[src/rtl/decode_queue_pkg.sv]
// Shared decoded-uop definitions: field widths, one-hot instruction formats and the packed
// micro-op payload (308 bits at defaults) used by DecodeMux, decode_queue and dispatch.
package decode_queue_pkg;

    localparam int unsigned AddressWidth         = 64;
    localparam int unsigned InstCounterWidth     = 64;
    localparam int unsigned InstMinIdWidth       = 7;
    localparam int unsigned OpcodeSize           = 12;
    localparam int unsigned FuncUnitCodeSize     = 3;
    localparam int unsigned PidSize              = 20;
    localparam int unsigned TidSize              = 16;
    localparam int unsigned RegAccessPatternSize = 2;
    localparam int unsigned BodyWidth            = 84;
    localparam int unsigned InstFormatWidth      = 25;
    localparam int unsigned NumOperands          = 4;

    // One-hot instruction format codes.
    localparam logic [InstFormatWidth-1:0] FmtI = InstFormatWidth'(1) << 0;
    localparam logic [InstFormatWidth-1:0] FmtB = InstFormatWidth'(1) << 1;
    localparam logic [InstFormatWidth-1:0] FmtD = InstFormatWidth'(1) << 2;
    localparam logic [InstFormatWidth-1:0] FmtA = InstFormatWidth'(1) << 3;
    localparam logic [InstFormatWidth-1:0] FmtR = InstFormatWidth'(1) << 4;
    localparam logic [InstFormatWidth-1:0] FmtS = InstFormatWidth'(1) << 5;

    typedef struct packed {
        logic [InstFormatWidth-1:0]                       inst_format;
        logic [OpcodeSize-1:0]                            opcode;
        logic [AddressWidth-1:0]                          address;
        logic [FuncUnitCodeSize-1:0]                      func_unit;
        logic [InstCounterWidth-1:0]                      maj_id;
        logic [InstMinIdWidth-1:0]                        min_id;
        logic                                             is_64bit;
        logic [PidSize-1:0]                               pid;
        logic [TidSize-1:0]                               tid;
        logic [NumOperands-1:0][RegAccessPatternSize-1:0] op_rw;
        logic [NumOperands-1:0]                           op_is_reg;
        logic [BodyWidth-1:0]                             body;
    } uop_t;

    localparam int unsigned UopWidth = $bits(uop_t);

    // Field LSB offsets inside the packed payload, for consumers that slice the flat vector.
    localparam int unsigned UopBodyLsb     = 0;
    localparam int unsigned UopIsRegLsb    = UopBodyLsb + BodyWidth;
    localparam int unsigned UopRwLsb       = UopIsRegLsb + NumOperands;
    localparam int unsigned UopTidLsb      = UopRwLsb + NumOperands * RegAccessPatternSize;
    localparam int unsigned UopPidLsb      = UopTidLsb + TidSize;
    localparam int unsigned UopIs64Lsb     = UopPidLsb + PidSize;
    localparam int unsigned UopMinIdLsb    = UopIs64Lsb + 1;
    localparam int unsigned UopMajIdLsb    = UopMinIdLsb + InstMinIdWidth;
    localparam int unsigned UopFuncUnitLsb = UopMajIdLsb + InstCounterWidth;
    localparam int unsigned UopAddressLsb  = UopFuncUnitLsb + FuncUnitCodeSize;
    localparam int unsigned UopOpcodeLsb   = UopAddressLsb + AddressWidth;
    localparam int unsigned UopFormatLsb   = UopOpcodeLsb + OpcodeSize;

endpackage

[src/rtl/decode_queue_if.sv]
// Decode-to-dispatch queue interface: enqueue side from DecodeMux, head side to dispatch.
// Optional perf counter signals exist only when DECODE_QUEUE_PERF_EN is defined.
interface decode_queue_if #(
    parameter int unsigned Depth = 8
);
    import decode_queue_pkg::*;

    localparam int unsigned CountW = $clog2(Depth) + 1;

    logic              flush;
    logic              enable;
    logic              stall;
    uop_t              enq_uop;
    logic              valid;
    logic              ready;
    uop_t              head_uop;
    logic [CountW-1:0] count;
    logic              overflow;
`ifdef DECODE_QUEUE_PERF_EN
    logic [31:0]       enq_count;
    logic [31:0]       stall_cycles;

    modport slave (
        input  flush, enable, enq_uop, ready,
        output stall, valid, head_uop, count, overflow, enq_count, stall_cycles
    );
    modport master (
        output flush, enable, enq_uop, ready,
        input  stall, valid, head_uop, count, overflow, enq_count, stall_cycles
    );
`else
    modport slave (
        input  flush, enable, enq_uop, ready,
        output stall, valid, head_uop, count, overflow
    );
    modport master (
        output flush, enable, enq_uop, ready,
        input  stall, valid, head_uop, count, overflow
    );
`endif

endinterface

[src/rtl/decode_queue_storage.sv]
// Payload register array for the decode queue: one synchronous write port, one asynchronous
// read port. The array is intentionally not reset; validity is tracked by the pointers.
module decode_queue_storage
    import decode_queue_pkg::*;
#(
    parameter int unsigned Depth = 8,
    localparam int unsigned IdxW = $clog2(Depth)
) (
    input  logic            clock_i,
    input  logic            wr_en,
    input  logic [IdxW-1:0] wr_idx,
    input  uop_t            wr_data,
    input  logic [IdxW-1:0] rd_idx,
    output uop_t            rd_data
);

    uop_t mem_q [Depth];

    // Write the accepted micro-op into its slot.
    always_ff @(posedge clock_i) begin
        if (wr_en) begin
            mem_q[wr_idx] <= wr_data;
        end
    end

    assign rd_data = mem_q[rd_idx];

endmodule

[src/rtl/decode_queue.sv]
// Decoded-instruction queue between DecodeMux and dispatch. Stalls decode early enough to absorb
// the in-flight decode stages and presents the oldest micro-op with valid/ready.
// Optional: DECODE_QUEUE_PERF_EN adds saturating enqueue and stall-cycle counters.
module decode_queue
    import decode_queue_pkg::*;
#(
    parameter int unsigned Depth         = 8,
    parameter int unsigned InFlightSlack = 3
) (
    input logic          clock_i,
    input logic          reset_i,
    decode_queue_if.slave dq
);

    localparam int unsigned IdxW = $clog2(Depth);
    localparam int unsigned PtrW = IdxW + 1;
    localparam logic [PtrW-1:0] StallLevel = PtrW'(Depth - InFlightSlack);

    logic [PtrW-1:0] wr_ptr_q, wr_ptr_d;
    logic [PtrW-1:0] rd_ptr_q, rd_ptr_d;
    logic [PtrW-1:0] count, count_next;
    logic            stall_q, overflow_q, overflow_d;
    logic            full, valid, enq, deq;
    uop_t            head;

    // Pointers carry a wrap bit, so occupancy is their plain difference.
    assign count = wr_ptr_q - rd_ptr_q;
    assign full  = (wr_ptr_q[IdxW-1:0] == rd_ptr_q[IdxW-1:0]) &&
                   (wr_ptr_q[IdxW] != rd_ptr_q[IdxW]);
    assign valid = (count != '0);
    assign deq   = valid & dq.ready & ~dq.flush;
    // A full queue still accepts when the head leaves in the same cycle.
    assign enq   = dq.enable & (~full | deq) & ~dq.flush;

    // Next pointers; flush empties the queue and wins over any enqueue/dequeue.
    always_comb begin
        wr_ptr_d   = wr_ptr_q;
        rd_ptr_d   = rd_ptr_q;
        overflow_d = overflow_q;
        if (dq.flush) begin
            wr_ptr_d = '0;
            rd_ptr_d = '0;
        end else begin
            if (enq) begin
                wr_ptr_d = wr_ptr_q + PtrW'(1);
            end
            if (deq) begin
                rd_ptr_d = rd_ptr_q + PtrW'(1);
            end
            // Decode ignored the stall: the micro-op is lost.
            if (dq.enable && !enq) begin
                overflow_d = 1'b1;
            end
        end
        count_next = wr_ptr_d - rd_ptr_d;
    end

    // Pointer, stall and sticky overflow state.
    always_ff @(posedge clock_i or negedge reset_i) begin
        if (!reset_i) begin
            wr_ptr_q   <= '0;
            rd_ptr_q   <= '0;
            stall_q    <= 1'b0;
            overflow_q <= 1'b0;
        end else begin
            wr_ptr_q   <= wr_ptr_d;
            rd_ptr_q   <= rd_ptr_d;
            stall_q    <= (count_next >= StallLevel);
            overflow_q <= overflow_d;
        end
    end

    decode_queue_storage #(
        .Depth (Depth)
    ) u_storage (
        .clock_i (clock_i),
        .wr_en   (enq),
        .wr_idx  (wr_ptr_q[IdxW-1:0]),
        .wr_data (dq.enq_uop),
        .rd_idx  (rd_ptr_q[IdxW-1:0]),
        .rd_data (head)
    );

    // Empty queue exposes an all-zero payload rather than stale slot contents.
    assign dq.head_uop = valid ? head : '0;
    assign dq.valid    = valid;
    assign dq.count    = count;
    assign dq.stall    = stall_q;
    assign dq.overflow = overflow_q;

`ifdef DECODE_QUEUE_PERF_EN
    logic [31:0] enq_count_q, stall_cycles_q;

    // Saturating performance counters, cleared only by reset.
    always_ff @(posedge clock_i or negedge reset_i) begin
        if (!reset_i) begin
            enq_count_q    <= '0;
            stall_cycles_q <= '0;
        end else begin
            if (enq && (enq_count_q != '1)) begin
                enq_count_q <= enq_count_q + 32'd1;
            end
            if (stall_q && (stall_cycles_q != '1)) begin
                stall_cycles_q <= stall_cycles_q + 32'd1;
            end
        end
    end

    assign dq.enq_count    = enq_count_q;
    assign dq.stall_cycles = stall_cycles_q;
`else
    // Perf counters not built.
`endif

endmodule

[src/flat_wrapper.sv]
// flat-port wrapper written by rule: the top's interface ports become plain ports
module decode_queue_flat import decode_queue_pkg::*;
#(
    parameter int unsigned Depth         = 8,
    parameter int unsigned InFlightSlack = 3
)
  (clock_i, reset_i, dq_flush, dq_enable, dq_enq_uop, dq_ready, dq_stall, dq_valid, dq_head_uop, dq_count, dq_overflow);
  decode_queue_if #(.Depth(Depth)) dq_i ();
  input logic clock_i;
  input logic reset_i;
  input wire logic [$bits(dq_i.flush)-1:0] dq_flush;
  input wire logic [$bits(dq_i.enable)-1:0] dq_enable;
  input wire logic [$bits(dq_i.enq_uop)-1:0] dq_enq_uop;
  input wire logic [$bits(dq_i.ready)-1:0] dq_ready;
  output wire logic [$bits(dq_i.stall)-1:0] dq_stall;
  output wire logic [$bits(dq_i.valid)-1:0] dq_valid;
  output wire logic [$bits(dq_i.head_uop)-1:0] dq_head_uop;
  output wire logic [$bits(dq_i.count)-1:0] dq_count;
  output wire logic [$bits(dq_i.overflow)-1:0] dq_overflow;
  assign dq_i.flush = dq_flush;
  assign dq_i.enable = dq_enable;
  assign dq_i.enq_uop = dq_enq_uop;
  assign dq_i.ready = dq_ready;
  assign dq_stall = dq_i.stall;
  assign dq_valid = dq_i.valid;
  assign dq_head_uop = dq_i.head_uop;
  assign dq_count = dq_i.count;
  assign dq_overflow = dq_i.overflow;
  decode_queue #(.Depth(Depth), .InFlightSlack(InFlightSlack)) u_core (.clock_i(clock_i), .reset_i(reset_i), .dq(dq_i));
endmodule
[config.mk]
export PLATFORM = asap7
export DESIGN_NAME = decode_queue_flat
export DESIGN_NICKNAME = d
export VERILOG_FILES = /design/src/rtl/decode_queue_pkg.sv /design/src/rtl/decode_queue_if.sv /design/src/rtl/decode_queue_storage.sv /design/src/rtl/decode_queue.sv /design/src/flat_wrapper.sv
export SDC_FILE = /design/constraint.sdc
export NUM_CORES = 2
export LEC_CHECK = 0
export BUFFER_PORTS_ARGS = -buffer_cell BUFx3_ASAP7_75t_R
export CAP_MARGIN = 10
export CORE_MARGIN = 1
export CORE_UTILIZATION = 40
export CORNER = BC
export CTS_CLUSTER_DIAMETER = 20
export DETAILED_ROUTE_END_ITERATION = 7
export PLACE_DENSITY = 0.65
export SYNTH_ARGS = -nofsm -noshare
export SYNTH_HDL_FRONTEND = slang
export SYNTH_SLANG_ARGS = --single-unit
[constraint.sdc]
# times in ps, capacitances in fF
create_clock -name clock_i -period 320 [get_ports clock_i]
set_input_delay 0 -clock clock_i [delete_from_list [all_inputs] [get_ports clock_i]]
set_output_delay 0 -clock clock_i [all_outputs]
set_load 1 [all_outputs]
# Word level (Yosys, flattened, before mapping)
# Memory sizes are Yosys's and may differ from the RTL's.
# Index checks and enable logic that the tools add are counted.
[totals]
ff_bits = 10
ram_bits = 2464
in_bits = 313
out_inout_bits = 315
word_cells = 31
n_memories = 1
[mem_list]
columns = ["memory", "words", "word_bits", "rd", "rd_ports_with_merged_regs", "wr", "line", "text"]
rows = [
  ["u_core.u_storage.mem_q", 8, 308, 1, 0, 1, "decode_queue_storage.sv:17", "uop_t mem_q [Depth];"],
]
[op_classes]
n_addsub = 4
order_cmp = 1
eq_ne = 2
muxes = 7
n_bitwise = 7
reduce_logical = 5
[ops]
columns = ["cell", "count"]
rows = [
  ["two-way mux 308 bit", 1],
  ["two-way mux 4 bit", 4],
  ["adder 4 x 1 -> 4 bit, second input constant", 2],
  ["subtractor 4 bit", 2],
  ["AND 1 bit", 4],
  [">= comparator 4 x 3 -> 1 bit, second input constant", 1],
  ["nonzero test 4 bit", 1],
  ["equality test 3 bit", 1],
  ["logical AND 1 bit", 2],
  ["two-way mux 1 bit", 2],
  ["inverter 1 bit", 2],
  ["AND reduction 2 bit", 1],
  ["zero test 1 bit", 1],
  ["inequality test 1 bit", 1],
  ["bitwise OR 1 bit", 1],
]

# Depth between registers and ports, before layout
[depth]
ltp_word = 11
depth_mapped = 12
ltp_nobuf = 10

# Hierarchy
# Synthesis repeated with hierarchy kept, for this count alone.
[hier_totals]
cells_unflattened = 12809
hier_area_um2 = 1608.466
[modules_own_cells]
columns = ["mod", "instances", "cells_per_inst", "area_each_um2", "seq_area_each_um2"]
rows = [
  ["decode_queue_storage", 1, 12376, 1566.286, 718.502],
  ["decode_queue", 1, 433, 42.180, 3.791],
]

# Least setup slack after synthesis
# No wires, ideal clock.
[synth_timing]
path_type = "register to register"
from = "register u_core.rd_ptr_q[1]"
to = "memory u_core.u_storage.mem_q[1][65] (netlist bit)"
setup_time_ps = 15.2
arrival_ps = 264.0
t_required_ps = 304.8
path_slack_ps = 40.8
stages_incl_launch_ff = 11
n_path_buf = 4
synth_period_minus_slack_ps = 279.2
cell_sequence = "DFFASRHQNx1 BUFx2 OA22x2 OAI21x1 AOI211x1 AND3x1 BUFx2 BUFx2 BUFx2 NOR2x1 AO21x1"
[synth_via]
elab_chain_cells = 9
word_cells_on_any_way = 12
classes_between = "add/sub: 1; eq/ne: 1; mux: 2; bitwise: 6; reduce/logical: 2"
[synth_lines]
columns = ["element", "line", "text"]
rows = [
  ["start, declared", "decode_queue.sv:20", "logic [PtrW-1:0] rd_ptr_q, rd_ptr_d;"],
  ["start signal, assigned", "decode_queue.sv:67", "rd_ptr_q <= rd_ptr_d;"],
  ["subtractor 4 bit", "decode_queue.sv:27", "assign count = wr_ptr_q - rd_ptr_q;"],
  ["nonzero test 4 bit", "decode_queue.sv:30", "assign valid = (count != '0);"],
  ["AND 1 bit (2 in a row)", "decode_queue.sv:31", "assign deq = valid & dq.ready & ~dq.flush;"],
  ["bitwise OR 1 bit (*)", "decode_queue.sv:33", "assign enq = dq.enable & (~full | deq) & ~dq.flush;"],
  ["AND 1 bit (*) (2 in a row)", "decode_queue.sv:33", ""],
  ["two-way mux 1 bit (*)", "decode_queue_storage.sv:21", "if (wr_en) begin"],
  ["two-way mux 1 bit (not written as such) (*)", "decode_queue_storage.sv:22", "mem_q[wr_idx] <= wr_data;"],
  ["end, declared", "decode_queue_storage.sv:17", ""],
]
# Mark *: on every way between the ends. The rest lies on a longest branch, timed or not.

# Worst setup path after layout
[layout_timing]
from = "register u_core.rd_ptr_q[1]"
to = "output port dq_head_uop[214]"
[layout_via]
elab_chain_cells = 3
word_cells_on_any_way = 4
classes_between = "add/sub: 1; mux: 1; reduce/logical: 1; memory: 1"
[layout_lines]
columns = ["element", "line", "text"]
rows = [
  ["subtractor 4 bit", "decode_queue.sv:27", ""],
  ["nonzero test 4 bit", "decode_queue.sv:30", ""],
  ["two-way mux 308 bit (*)", "decode_queue.sv:85", "assign dq.head_uop = valid ? head : '0;"],
  ["end, declared", "flat_wrapper.sv:17", "output wire logic [$bits(dq_i.head_uop)-1:0] dq_head_uop;"],
]
# Marks and branches as above.

==> out/results.txt <==
Num CTS Buffers: 140
# setup viols final: 1439
Initial Util: 0.401
M2 GRT Util: 0.271
Site row count: 236
Final cycle utilization of the critical path: 1.35
Status: complete, but fails checks
Area growth syn-to-layout: 21.9%
Commonest non-fill, non-tap cell in the layout: AO21x1
Slew HR: 0.303
Area post-placement: 1680 um^2
DR vias: 127000
Final WS setup: -110 ps
F_max: 2320 MHz
Post-synth cell types: 37
Non-Filler Cell Area, Final: 1990 um^2
Hpwl dp: 24500 um
Simple-Gate Fraction of Synth Area: 0.217
Min Hold Slack: 11.8 ps
GR Layer Usage M4: 0.0194
Sequential Power Share: 0.437
Fin util: 0.489
Max-Cap Viols: 0
Number of port buffers: 627
WP data arrival: 430 ps
Logic pwr share: 0.253
Switching portion of total power: 0.258
Placed cells: 13900
Area of the multi-input gates: 773 um^2
Global-route wire length before repair: 63200 um
Placer Congestion: 0.553
Routed length per instance: 2.53 um
Skew-Pair Late Insertion Delay: 97 ps
Ant diodes: 0
Compound-Gate Fraction of Synth Area: 0.255
Register area: 722 um^2
Grt M3 use: 0.234
Gr busiest metal: M2
Worst vdd ir: 0.00801 V
Worst Path Max Fanout: 79
Final nets: 16600
FF+latch count, synth: 2474
Die Y-Extent: 65.8 um
Clock Sinks: 2474
Seq/Total Area, Yosys: 0.443
CTS tree: done
Worst endpoint required time: 320 ps
Pre-CTS setup slack: -30.7 ps
Share of cells above drive strength 1: 0.376
Drc violations: 0
Fin crit period: 430 ps
Final Hold Viols: 0
Vias in the first global route: 113000
Worst-margin pin slew: 223 ps
TNS Setup: -32264 ps
Clock root buffer: BUFx16f
Largest family of logic cells by synthesized area: compound AO/OA/AOI/OAI gates
Mean Syn Cell Area: 0.124 um^2
Hold path cells: 9
Non-Filler Instances: 17100
R2R depth: 10
XOR/XNOR Fraction of Synth Area: 0.00131
Leading cell types in the layout, fill and taps excluded: AO21x1, BUFx2, DFFHQNx1
Initial DRT Pass Iterations: 6
Die Area: 4340 um^2
Worst min path class: primary input to register
Aggregate global routing overflow: 0
Horiz. Die Dim: 65.8 um
Clock Power Share: 0.310
RSZ-0062 raised after global routing: true
Vias per cell: 7.42
PwrDens: 18700 nW/um^2
Filler instances: 19100
Drt total wl: 43200 um
Adder-cell share of the synthesized area: 0.000125
Crit. End Element: output port
Core area: 4060 um^2
Pint: 27.6 mW
Cells after synthesis: 13200
Starting DRT DRC Count: 3038
Critical path startpoint category: register
LEAKAGE: 1340 nW
Failing checks: negative setup slack
H-tree depth: 4
CTS max path bufs: 4
Largest net degree at the start of global routing: 107
Setup Crit Path Kind: register to output port
Pwr Total: 37.2 mW
Clk slew on worst S/H paths: 14 ps
Io pins: 628
Fin. max-slew vios: 0
Post-route ant nets: 0
Synth warn: 1
Total GRT Usage: 0.112
NetSw: 9.59 mW
Mapped Area: 1630 um^2
Clock skew: 9.72 ps
## power by group through the flow
stage                     clock, mW  sequential (mW)  combinational [mW]
final                          11.6             16.3                9.41
after global placement            0             16.6                8.19
after CTS                      11.6             16.3                9.12
after global routing           11.9             16.3                9.82
after detailed placement          0             16.6                8.23
after floorplan                   0             16.5                6.72
## layer usage
metal / up-vias / wire length [um]
M1: 49400 / -
M2: 69200 / 16600
M3: 7297 / 21100
M4: 882 / 4250
M5: 2 / 1210
M6: 2 / 22
M7: - / 7
## state kept, by name (all words and copies together) (netlist names)
register                cells
u_core.u_storage.mem_q   2464
u_core.dq.overflow          1
u_core.wr_ptr_q             4
u_core.rd_ptr_q             4
u_core.dq.stall             1
## worst max-delay path: stages, from the launching register on
cell and delay [ps]:
DFFASRHQNx1 47, BUFx3 20, BUFx10 20, BUFx12f 33, OA211x2 56, OR3x1 21
OA211x2 26, BUFx3 13
## cells in the mapped netlist, drive strengths merged
cell type  count  area, um^2
FA             1       0.204
AO22           1       0.146
OR5            1       0.117
DFFASRHQN     10        3.79
OR4            3       0.306
INV         1249        54.7
OR3          315        27.6
OR2            6       0.525
AND2         616        53.9
NOR2        2155         189
NOR3           1       0.160
XNOR2         10        1.63
NAND2        933        81.6
TIEHI          1      0.0437
OA21           3       0.306
OA22           2       0.292
AND3          11       0.977
AO32           1       0.117
AOI21          1       0.117
AND4           6       0.612
AOI211         2       0.350
OA211       1234         144
OAI21          4       0.467
BUF         1070        81.9
OAI22          1       0.146
XOR2           3       0.496
DFFHQN      2464         719
AO21        3075         269
AO211          1       0.233
## layout make-up
cell class,count,share of cell area
Clock buffer,216,0.0378
Clock inverter,34,0.00283
Inverter,1249,0.0276
Multi-Input combinational cell,8386,0.389
Sequential cell,2474,0.363
Tap cell,710,0.0104
Tie cell,10,0.000220
Timing Repair Buffer,4012,0.169
## repair_timing
item,4_1_cts,5_1_grt
endpoints found under the hold margin,2484,23
cloned,7,24
hold buffers,2837,20
pin swaps,98,122
resized for setup,109,106
endpoints found under the setup margin,807,2089
setup buffers,7,28
## cell families after synthesis
| group | Yosys count |
|---|---|
| AO/OA/AOI/OAI | 4325 |
| buffers and inverters | 2319 |
| AND/OR/NAND/NOR | 4047 |
| other | 1 |
| XOR/XNOR | 13 |
| flip-flops | 2474 |
| adder cells (fa/ha/maj) | 1 |
## final timing paths
check                                         from                        endpoint  slack, ps
worst min-delay path                      dq_flush              u_core.wr_ptr_q[0]         12
min in group asynchronous                  reset_i              u_core.wr_ptr_q[1]         37
worst max-delay path            u_core.rd_ptr_q[1]                dq_head_uop[214]       -110
max in group asynchronous                  reset_i              u_core.dq.overflow        263
worst max register to register  u_core.rd_ptr_q[0]  u_core.u_storage.mem_q[5][228]        -51
worst min register to register  u_core.dq.overflow              u_core.dq.overflow         38
Note: power is estimated with default switching activity, not from simulation.
